**src/rtl/hazard_controller.sv**
```systemverilog
// Front-end sequencing for the 5-stage core: decides per cycle whether IF/ID/EX
// advance, hold (load-use bubble, data-memory freeze) or flush on a mispredict.
module hazard_controller #(
    parameter int COUNT_W      = 16,
    parameter int FLUSH_CYCLES = 1
) (
    input  logic               clk,
    input  logic               reset,
    input  logic               id_valid_i,
    input  logic [4:0]         rs1_addr_i,
    input  logic [4:0]         rs2_addr_i,
    input  logic               rs1_used_i,
    input  logic               rs2_used_i,
    input  logic [4:0]         id_rd_i,
    input  logic               id_we_i,
    input  logic               id_is_load_i,
    input  logic               mispredict_i,
    input  logic               mem_busy_i,
    output logic               pc_write_en_o,
    output logic               if_id_write_en_o,
    output logic               buble_o,
    output logic               flush_o,
    output logic               freeze_o,
    output logic [COUNT_W-1:0] stall_cycles_o,
    output logic [COUNT_W-1:0] flush_events_o
);

    // state  | meaning
    // RUN    | normal issue; services mispredicts and load-use bubbles
    // FLUSH  | extra flush cycles after a mispredict, flush_cnt still owed
    // FREEZE | data memory busy; a saved flush_cnt resumes FLUSH afterwards
    typedef enum logic [1:0] {ST_RUN, ST_FLUSH, ST_FREEZE} state_t;

    localparam logic [2:0]         FLUSH_RELOAD = 3'(FLUSH_CYCLES - 1);
    localparam logic [COUNT_W-1:0] COUNT_MAX    = '1;
    localparam logic [COUNT_W-1:0] COUNT_ONE    = COUNT_W'(1);

    state_t     state;
    logic       ex_valid;
    logic [4:0] ex_rd;
    logic       ex_load;
    logic       mis_pending;
    logic [2:0] flush_cnt;

    logic flush_active;
    logic redirect;
    logic load_use;

    // A non-zero count is only ever left behind by a mispredict, so it alone
    // marks an unfinished flush, whether we are flushing or frozen mid-flush.
    assign flush_active = (state != ST_RUN) && (flush_cnt != 3'd0);

    assign load_use = ex_valid && ex_load && (ex_rd != 5'd0) &&
                      ((rs1_used_i && (rs1_addr_i == ex_rd)) ||
                       (rs2_used_i && (rs2_addr_i == ex_rd)));

    always_comb begin
        pc_write_en_o    = 1'b1;
        if_id_write_en_o = 1'b1;
        buble_o          = 1'b0;
        flush_o          = 1'b0;
        freeze_o         = 1'b0;
        redirect         = 1'b0;
        if (!reset) begin
            redirect = 1'b0;
        end else if (mem_busy_i) begin
            freeze_o         = 1'b1;
            pc_write_en_o    = 1'b0;
            if_id_write_en_o = 1'b0;
        end else if (flush_active) begin
            flush_o = 1'b1;
        end else if (mispredict_i || mis_pending) begin
            flush_o  = 1'b1;
            redirect = 1'b1;
        end else if (load_use) begin
            buble_o          = 1'b1;
            pc_write_en_o    = 1'b0;
            if_id_write_en_o = 1'b0;
        end
    end

    always_ff @(posedge clk or negedge reset) begin
        if (!reset) begin
            state          <= ST_RUN;
            ex_valid       <= 1'b0;
            ex_rd          <= 5'd0;
            ex_load        <= 1'b0;
            mis_pending    <= 1'b0;
            flush_cnt      <= 3'd0;
            stall_cycles_o <= '0;
            flush_events_o <= '0;
        end else begin
            if ((buble_o || freeze_o) && (stall_cycles_o != COUNT_MAX))
                stall_cycles_o <= stall_cycles_o + COUNT_ONE;
            if (redirect && (flush_events_o != COUNT_MAX))
                flush_events_o <= flush_events_o + COUNT_ONE;

            if (mem_busy_i) begin
                state <= ST_FREEZE;
                // During an unfinished flush EX only holds killed bubbles
                if (mispredict_i && !flush_active)
                    mis_pending <= 1'b1;
            end else if (flush_active) begin
                ex_valid  <= 1'b0;
                flush_cnt <= flush_cnt - 3'd1;
                state     <= (flush_cnt == 3'd1) ? ST_RUN : ST_FLUSH;
            end else if (redirect) begin
                ex_valid    <= 1'b0;
                mis_pending <= 1'b0;
                flush_cnt   <= FLUSH_RELOAD;
                state       <= (FLUSH_CYCLES > 1) ? ST_FLUSH : ST_RUN;
            end else if (load_use) begin
                ex_valid <= 1'b0;
                state    <= ST_RUN;
            end else begin
                ex_valid <= id_valid_i && id_we_i;
                ex_rd    <= id_rd_i;
                ex_load  <= id_is_load_i;
                state    <= ST_RUN;
            end
        end
    end

endmodule

```
**config.mk**
```make
export PLATFORM = asap7
export DESIGN_NAME = hazard_controller
export DESIGN_NICKNAME = d
export VERILOG_FILES = /design/src/rtl/hazard_controller.sv
export SDC_FILE = /design/constraint.sdc
export NUM_CORES = 1
export LEC_CHECK = 0
export BUFFER_PORTS_ARGS = -buffer_cell BUFx2_ASAP7_75t_R
export CELL_PAD_IN_SITES_DETAIL_PLACEMENT = 0
export CELL_PAD_IN_SITES_GLOBAL_PLACEMENT = 1
export CORE_AREA = 1 1 11.5 9.7
export CORNER = TC
export DETAILED_ROUTE_END_ITERATION = 16
export DIE_AREA = 0 0 12.5 10.7
export PLACE_DENSITY_LB_ADDON = 0.2
export RECOVER_POWER = 25
export SLEW_MARGIN = 40
export SYNTH_ARGS = -nofsm -noshare
export SYNTH_HDL_FRONTEND = slang
export SYNTH_SLANG_ARGS = --single-unit
```
**constraint.sdc**
```tcl
# times in ps, capacitances in fF
create_clock -name clk -period 577 [get_ports clk]
set_input_delay 28.85 -clock clk [delete_from_list [all_inputs] [get_ports clk]]
set_output_delay 28.85 -clock clk [all_outputs]
set_load 2 [all_outputs]
```
==> results of run 1 <==
[worst paths after layout]
check	start	endpoint	depth (start not counted)
min in group asynchronous	reset	stall_cycles_o[15]$_DFFE_PN0P_	2
worst min register to register	flush_events_o[15]$_DFFE_PN0P_	flush_events_o[15]$_DFFE_PN0P_	1
worst max-delay path	stall_cycles_o[1]$_DFFE_PN0P_	stall_cycles_o[4]$_DFFE_PN0P_	6
worst max register to register	stall_cycles_o[1]$_DFFE_PN0P_	stall_cycles_o[4]$_DFFE_PN0P_	6
worst min-delay path	id_rd_i[2]	ex_rd[2]$_DFFE_PN0P_	3
max in group asynchronous	reset	ex_valid$_DFFE_PN0N_	2
[cell type report]
type / instances / area (um^2) / area share, %
Multi-Input combinational cell: 133 / 15.3 / 34.8
Tap cell: 62 / 1.81 / 4.12
Timing Repair Buffer: 73 / 5.32 / 12.1
Tie cell: 45 / 1.97 / 4.49
Clock buffer: 7 / 0.612 / 1.40
Sequential cell: 45 / 17.1 / 38.9
Inverter: 41 / 1.79 / 4.09
Clock inverter: 1 / 0.0729 / 0.166
[cell families after synthesis]
logic type / synth area share [%]
simple gates: 19.9
buf+inv: 6.45
flops: 49.3
compound gates: 10.1
xor+xnor: 14.2
other cells: 0.126
[cells in the mapped netlist, drive strengths merged]
library cell  instances  area share [%]
OR4                  11             3.3
AO221                 1            0.42
XNOR2                20             9.5
NAND2                13             3.3
DFFASRHQN            45              49
AO22                  1            0.38
BUF                   5             1.3
AOI21                 1            0.34
XOR2                 10             4.6
OA211                 2            0.67
AO32                  4             1.3
NOR2                  6             1.5
TIEHI                 1            0.13
AOI211                1            0.51
OA21                  8             2.4
AND4                  5             1.5
AO21                  4             1.0
INV                  41             5.2
OAI21                 9             3.0
OR5                   4             1.3
AND3                  1            0.25
NAND3                 2            0.93
OR2                   3            0.76
AND2                 10             2.5
OR3                  17             4.4
[stage by stage]
step	worst slack (ps)	hold WS (ps)	total power (uW)	instances
after floorplan	208	7.69	215	269
after detailed placement	170	45.8	241	387
after global placement	174	45.8	240	387
after CTS	166	2.46	288	406
final	162	5.37	285	407
after global routing	151	0.254	298	407
[layer usage]
layer	vias up	track usage (%)	wire [um]
M1	918	-	-
M4	40	2.69	63
M6	0	0	0
M2	1297	14.4	264
M7	-	0	0
M3	133	10.8	277
M5	0	2.39	30
[power by group through the flow]
stage,clock (uW),combinational (uW),sequential (uW)
floorplan,0,83.4,131
global placement,0,106,135
detailed placement,0,106,135
CTS,47.4,108,132
global route,50.2,113,134
finish,46.2,107,132
[sequential cells by signal (all words and copies together), names as in the netlist]
signal          cells
mis_pending         1
ex_rd               5
stall_cycles_o     16
state               2
ex_load             1
flush_events_o     16
ex_valid            1
flush_cnt           3
[critical path: stages (launching register included)]
cell and delay (ps):
DFFASRHQNx1 86, OR5x1 64, OR4x2 63, OR5x1 53, NAND3x1 60, OR5x1 50
XNOR2x2 24
[timing repair]
| item | 4_1_cts | 5_1_grt |
|---|---|---|
| endpoints found under the hold margin | 9 | 1 |
| setup buffers | 0 | 0 |
| hold buffers | 11 | 1 |
==> results.py, run 1 <==
metrics = {
    "run_status": {
        "outcome": "complete, no violations",
    },
    "power": {
        "swShare_pct": 36.0,
        "combPwrFrac_pct": 37.5,
        "p_seq_share_pct": 46.3,
        "ir_drop_mv": 1.76,
        "pwr-share-clk_pct": 16.2,
        "intPower_uw": 182,
        "p_per_area_mw_per_mm2": 6500,
        "p_sw_uw": 103,
        "p_leak_uw": 0.0310,
    },
    "die": {
        "die_y_um": 10.7,
        "die_width_um": 12.5,
        "start_util_pct": 39.6,
        "fp.coreArea_um2": 87.2,
        "ios": 61,
        "rows": 31,
        "fp.dieArea_um2": 134,
    },
    "timing": {
        "fin_skew_ps": 5.54,
        "rsz0062_at_grt": "no",
        "max_freq_ghz": 2.41,
        "finalHoldViolCount": 0,
        "setup_viol": 0,
        "finalCriticalPeriod_ps": 415,
        "post-route-period-util_pct": 71.9,
        "fin_setup_tns_ps": 0,
        "worst_pin_slew_ps": 231,
        "drv_slew": 0,
        "slew_headroom_pct": 27.8,
    },
    "placement": {
        "io_buffers": 60,
        "place.gp.congestion": 0.509,
        "placed_cell_area_um2": 42.3,
        "hpwl_um": 482,
    },
    "yosys": {
        "yosysWarnings": 1,
        "synth.distinct_cells": 29,
        "synth-seq-cells": 45,
        "syn_area_um2": 34.6,
        "syn-mean-instance-area_um2": 0.154,
        "postSynthCellCount": 225,
        "seq_area_frac_synth_pct": 49.3,
    },
    "finish": {
        "areaGrowthSynthToFinish_pct": 26.9,
        "final_cell_area_um2": 43.9,
        "fillCellCount": 479,
        "insertedDiodeCount": 0,
        "final_cell_mix": "79 x BUFx2, 45 x DFFASRHQNx1, 45 x TIEHIx1",
        "drive_above_1_share_pct": 38.6,
        "fin_nets": 368,
        "utilization_pct": 50.3,
        "final_common_cell": "BUFx2",
    },
    "clock_tree": {
        "clock_latency_ps": 55,
        "cts.sinks": 45,
        "post_cts_resized": 0,
        "cts_root_buf": "BUFx2",
        "cts_buffer_depth": 2,
        "htreeDepth": 2,
        "cts_tree": "built",
        "cts_buffers": 5,
        "clk_pin_slew_ps": 40,
    },
    "critical_path": {
        "critical_path_arrival_ps": 458,
        "required_ps": 621,
        "cp-start-kind": "flop",
        "crit_fanout": 13,
        "regToRegSetupSlack_ps": 162,
        "endpoint_kind": "flop",
        "critPathKind": "flop to flop",
    },
    "worst_hold_path": {
        "hold_path.class": "input pin to flop",
    },
    "routing": {
        "drc": 0,
        "wl_per_cell_um": 1.56,
        "antenna_left": 0,
        "via_count": 2388,
        "drt_first_pass_iters": 2,
        "routed_wl_um": 636,
        "via_per_inst": 5.87,
        "drt_iter0_drc": 86,
    },
    "job": {
        "maxCapViolations": 0,
    },
    "grt": {
        "grt_overflow": 0,
        "track_usage_pct": 6.12,
        "grt_pass1_wl_um": 1040,
        "grt_pass1_vias": 2341,
        "grt_max_degree": 52,
    },
}
Power figures use the tool's default switching activity.
==> run 2: changes to the inputs <==
==> constraint.sdc (replaced) <==
# times in ps, capacitances in fF
create_clock -name clk -period 340 [get_ports clk]
set_input_delay 17 -clock clk [delete_from_list [all_inputs] [get_ports clk]]
set_output_delay 17 -clock clk [all_outputs]
set_load 2 [all_outputs]
==> results.py, run 2 (synthesis gave the netlist of run 1 again) <==
metrics = {
    "critical_path": {
        "cp-start-kind": "flop",
        "endpoint_kind": "flop",
        "slowest_delay_ps": 82,
        "critPathKind": "flop to flop",
        "crit_fanout": 6,
        "required_ps": 381,
        "critical_path_arrival_ps": 383,
        "crit_buf_inv": 1,
        "crit_family": "simple AND/OR/NAND/NOR gates",
        "cpMaxStageDelayCell": "DFFASRHQNx1",
        "path_cells": "XOR2x2, AND4x1, AO32x1, AO21x2, NAND3x1, BUFx6f, OR5x1, XNOR2x2",
    },
    "timing": {
        "worst_pin_slew_ps": 113,
        "fin_setup_tns_ps": -3.04,
        "finalHoldViolCount": 0,
        "final.setup.worst_slack_ps": -1.81,
        "fin_skew_ps": 6.01,
        "rsz0062_at_grt": "yes",
        "max_freq_ghz": 2.93,
        "setup_viol": 2,
        "post-route-period-util_pct": 101,
        "fin_hold_ws_ps": 4.12,
        "slew_headroom_pct": 64.7,
        "finalCriticalPeriod_ps": 342,
        "drv_slew": 0,
    },
    "die": {
        "die_y_um": 10.7,
        "ios": 61,
        "fp.coreArea_um2": 87.2,
        "rows": 31,
        "fp.dieArea_um2": 134,
        "start_util_pct": 39.6,
        "die_width_um": 12.5,
    },
    "grt": {
        "track_usage_pct": 6.40,
        "gr-max-usage-layer": "M2",
        "grt_pass1_wl_um": 1100,
        "grt_pass1_vias": 2459,
        "grt_max_degree": 38,
        "grt_overflow": 0,
        "grt_use_m3_pct": 11.6,
        "grt_use_m2_pct": 15.0,
        "use_m4_pct": 2.63,
    },
    "clock_tree": {
        "clk_pin_slew_ps": 41,
        "cts_buffer_depth": 2,
        "cts.sinks": 45,
        "cts_tree": "built",
        "htreeDepth": 2,
        "clock_latency_ps": 55,
        "cts_root_buf": "BUFx2",
        "cts_buffers": 5,
    },
    "run_status": {
        "violations": "setup timing",
        "outcome": "finished with violations",
    },
    "placement": {
        "hpwl_um": 488,
        "placed_cell_area_um2": 44.2,
        "place.gp.congestion": 0.539,
        "dp.cells": 407,
        "io_buffers": 60,
    },
    "routing": {
        "via_per_inst": 5.66,
        "via_count": 2541,
        "antenna_left": 0,
        "drt_iter0_drc": 50,
        "routed_wl_um": 663,
        "wl_per_cell_um": 1.48,
        "drc": 0,
        "drt_first_pass_iters": 4,
    },
    "power": {
        "p_leak_uw": 0.0366,
        "p_per_area_mw_per_mm2": 11500,
        "power_uw": 548,
        "ir_drop_mv": 3.74,
    },
    "finish": {
        "reg.largest.list": "flush_events_o (16), stall_cycles_o (16), ex_rd (5)",
        "final_cell_area_um2": 47.9,
        "fin_nets": 410,
        "final_cell_mix": "87 x BUFx2, 45 x DFFASRHQNx1, 45 x TIEHIx1",
        "final_common_cell": "BUFx2",
        "areaGrowthSynthToFinish_pct": 38.4,
        "fin_cells": 449,
        "drive_above_1_share_pct": 45.7,
        "insertedDiodeCount": 0,
    },
    "job": {
        "maxCapViolations": 0,
    },
    "worst_hold_path": {
        "hold_path.class": "input pin to flop",
    },
}
[run 2: changes by cell type in the layout (fill, tap and decap cells not counted), sizes merged]
cell	delta
BUF	+43
INV	-1
[run 2: cell type report]
cell class / instances / area [um^2]
fillers: 505 / 39.4
multi-input cells: 133 / 15.3
inverters: 41 / 1.79
well taps: 62 / 1.81
clock buffers: 8 / 0.846
tie cells: 45 / 1.97
flip-flops and latches: 45 / 17.1
repair buffers: 115 / 9.05
[run 2: routing by layer]
metal  wire length [um]  vias up
M6                    0        0
M2                  273     1382
M5                   31        0
M7                    0        -
M4                   60       37
M1                    -     1004
M3                  297      118
[run 2: repair_timing]
action	in CTS	in global routing
hold buffers	23	0
pin swaps	11	6
endpoints found under the hold margin	55	0
cloned	1	0
setup endpoints to repair	15	16
resized for setup	4	2
setup buffers	6	4
[run 2: metrics by stage]
stage | util, % | setup WS, ps
6_report | 54.9 | -1.81
5_1_grt | 54.9 | -13.7
4_1_cts | 54.4 | -4.16
3_5_place_dp | 50.7 | -16.0
3_3_place_gp | 50.7 | -12.5
2_1_floorplan | - | -28.2
[run 2: power by group]
group	total, uW	internal (uW)	switching (uW)
clock network	92.3	42.5	49.8
logic	248	140	107
registers	209	180	28.7
total	548	363	186
[run 2: worst paths after layout]
check / startpoint / endpoint / slack [ps] / depth (start not counted)
worst max-delay path: ex_rd[0]$_DFFE_PN0P_ / stall_cycles_o[4]$_DFFE_PN0P_ / -2 / 8
worst min-delay path: mem_busy_i / state[1]$_DFF_PN0_ / 4 / 3
worst max register to register: ex_rd[0]$_DFFE_PN0P_ / stall_cycles_o[4]$_DFFE_PN0P_ / -2 / 8
worst min register to register: flush_events_o[15]$_DFFE_PN0P_ / flush_events_o[15]$_DFFE_PN0P_ / 54 / 1
max in group asynchronous: reset / stall_cycles_o[4]$_DFFE_PN0P_ / 259 / 5
min in group asynchronous: reset / state[1]$_DFF_PN0_ / 8 / 4
[run 2: tightest hold or removal path: stages]
cell and delay, ps:
BUFx2 15, BUFx2 25, BUFx2 24
==> run 3: changes to the inputs <==
--- a/config.mk
+++ b/config.mk
@@ -12,7 +12,7 @@
 export CORNER = TC
 export DETAILED_ROUTE_END_ITERATION = 16
 export DIE_AREA = 0 0 12.5 10.7
-export PLACE_DENSITY_LB_ADDON = 0.2
+export PLACE_DENSITY = 0.76
 export RECOVER_POWER = 25
 export SLEW_MARGIN = 40
 export SYNTH_ARGS = -nofsm -noshare
==> constraint.sdc (replaced) <==
# times in ps, capacitances in fF
create_clock -name clk -period 420 [get_ports clk]
set_input_delay 21 -clock clk [delete_from_list [all_inputs] [get_ports clk]]
set_output_delay 21 -clock clk [all_outputs]
set_load 2 [all_outputs]
==> results.py, run 3 (synthesis gave the netlist of run 1 again) <==
metrics = {
    "critical_path": {
        "path_cells": "OR5x1, OR4x2, OR5x1, NAND3x1, OR5x1, XNOR2x2",
        "critPathLaunch": "stall_cycles_o[2]$_DFFE_PN0P_",
        "crit_fanout": 13,
        "crit_family": "simple AND/OR/NAND/NOR gates",
        "slowest_delay_ps": 75,
        "cpMaxStageDelayCell": "DFFASRHQNx1",
        "cp-start-kind": "flop",
        "crit_top_cell": "OR5x1",
        "critPathKind": "flop to flop",
        "endpoint_kind": "flop",
        "critical_path_arrival_ps": 442,
        "required_ps": 464,
        "crit_buf_inv": 0,
        "r2r_start": "stall_cycles_o[2]$_DFFE_PN0P_",
    },
    "routing": {
        "drt_first_pass_iters": 3,
        "antenna_left": 0,
        "routed_wl_um": 630,
        "via_per_inst": 5.77,
        "via_count": 2401,
        "drt_iter0_drc": 63,
        "drc": 0,
        "wl_per_cell_um": 1.51,
    },
    "grt": {
        "grt_pass1_vias": 2355,
        "grt_max_degree": 51,
        "grt_pass1_wl_um": 1030,
        "track_usage_pct": 6.05,
        "grt_overflow": 0,
    },
    "finish": {
        "final_cell_mix": "88 x BUFx2, 45 x DFFASRHQNx1, 45 x TIEHIx1",
        "reg.largest.list": "flush_events_o (16), stall_cycles_o (16), ex_rd (5)",
        "areaGrowthSynthToFinish_pct": 28.6,
        "final_cell_area_um2": 44.5,
        "final_common_cell": "BUFx2",
        "utilization_pct": 51.0,
        "fin_nets": 377,
        "drive_above_1_share_pct": 40.1,
        "insertedDiodeCount": 0,
    },
    "clock_tree": {
        "cts_buffers": 5,
        "htreeDepth": 2,
        "clock_latency_ps": 54,
        "cts.sinks": 45,
        "cts_root_buf": "BUFx2",
        "cts_buffer_depth": 2,
        "cts_tree": "built",
        "clk_pin_slew_ps": 39,
    },
    "placement": {
        "hpwl_um": 477,
        "placed_cell_area_um2": 42.5,
        "place.gp.congestion": 0.512,
        "io_buffers": 60,
    },
    "power": {
        "p_leak_uw": 0.0315,
        "pwr-share-clk_pct": 14.8,
        "p_sw_uw": 141,
        "p_seq_share_pct": 45.3,
        "intPower_uw": 250,
        "p_per_area_mw_per_mm2": 8810,
        "swShare_pct": 36.1,
        "ir_drop_mv": 2.25,
        "combPwrFrac_pct": 39.9,
        "power_uw": 392,
    },
    "die": {
        "fp.dieArea_um2": 134,
        "ios": 61,
        "die_width_um": 12.5,
        "die_y_um": 10.7,
        "start_util_pct": 39.6,
        "fp.coreArea_um2": 87.2,
        "rows": 31,
    },
    "timing": {
        "finalCriticalPeriod_ps": 399,
        "rsz0062_at_grt": "no",
        "fin_skew_ps": 4.97,
        "setup_viol": 0,
        "post-route-period-util_pct": 94.9,
        "slew_headroom_pct": 32.8,
        "max_freq_ghz": 2.51,
        "fin_hold_ws_ps": 3.61,
        "fin_setup_tns_ps": 0,
        "drv_slew": 0,
        "worst_pin_slew_ps": 215,
        "finalHoldViolCount": 0,
    },
    "worst_hold_path": {
        "hold_path.class": "input pin to flop",
        "holdCritStartpoint": "mispredict_i",
    },
    "run_status": {
        "outcome": "complete, no violations",
    },
    "job": {
        "maxCapViolations": 0,
    },
}
==> run 3: cell count changes in the layout (fill, tap and decap cells not counted), sizes merged <==
cell  change
BUF      -33
==> run 3: worst register-to-register path: stages, from the launching register on <==
cell	delay [ps]
DFFASRHQNx1	75
OR5x1	62
OR4x2	63
OR5x1	56
NAND3x1	61
OR5x1	48
XNOR2x2	24
==> run 3: area by class of cell <==
type / instances / area [um^2]
clock buffer: 8 / 0.583
fill: 480 / 42.8
inverter: 41 / 1.79
multi-input combinational: 133 / 15.3
sequential: 45 / 17.1
tap: 62 / 1.81
tie: 45 / 1.97
timing repair buffer: 82 / 6.01
==> run 3: power groups by stage <==
| stage | clock [uW] | combinational [uW] | sequential (uW) |
|---|---|---|---|
| final | 58.0 | 156 | 178 |
| after global routing | 63.0 | 165 | 181 |
| after CTS | 60.0 | 158 | 178 |
| after detailed placement | 0 | 154 | 182 |
| after global placement | 0 | 153 | 181 |
| after floorplan | 0 | 115 | 180 |
==> run 3: final timing paths <==
path | to | slack (ps) | cells past startpoint
worst min register to register | flush_events_o[15]$_DFFE_PN0P_ | 54 | 1
min in group asynchronous | mis_pending$_DFFE_PN0P_ | 30 | 2
worst max register to register | stall_cycles_o[4]$_DFFE_PN0P_ | 21 | 6
worst max-delay path | stall_cycles_o[4]$_DFFE_PN0P_ | 21 | 6
max in group asynchronous | flush_events_o[6]$_DFFE_PN0P_ | 347 | 2
worst min-delay path | mis_pending$_DFFE_PN0P_ | 4 | 3
==> run 3: metrics by stage <==
| step | std cells | setup WS [ps] |
|---|---|---|
| after global routing | 416 | 12.5 |
| final | 416 | 21.3 |
| after global placement | 389 | 30.3 |
| after detailed placement | 389 | 27.9 |
| after CTS | 416 | 24.9 |
| after floorplan | 269 | 51.4 |
==> run 3: what timing repair did <==
item	CTS	global route
resized for setup	0	0
hold endpoints to repair	10	0
setup buffers	0	0
hold buffers	19	0
==> run 3: routing by layer <==
metal | part of all wire, % | vias to the layer above | global-route usage [%] | routed length (um)
M5 | 5.7 | 0 | 2.39 | 36
M3 | 47 | 112 | 11.3 | 294
M2 | 40 | 1307 | 13.8 | 251
M4 | 7.6 | 43 | 2.32 | 48
M6 | 0 | 0 | 0 | 0
M1 | - | 939 | - | -
M7 | 0 | - | 0 | 0
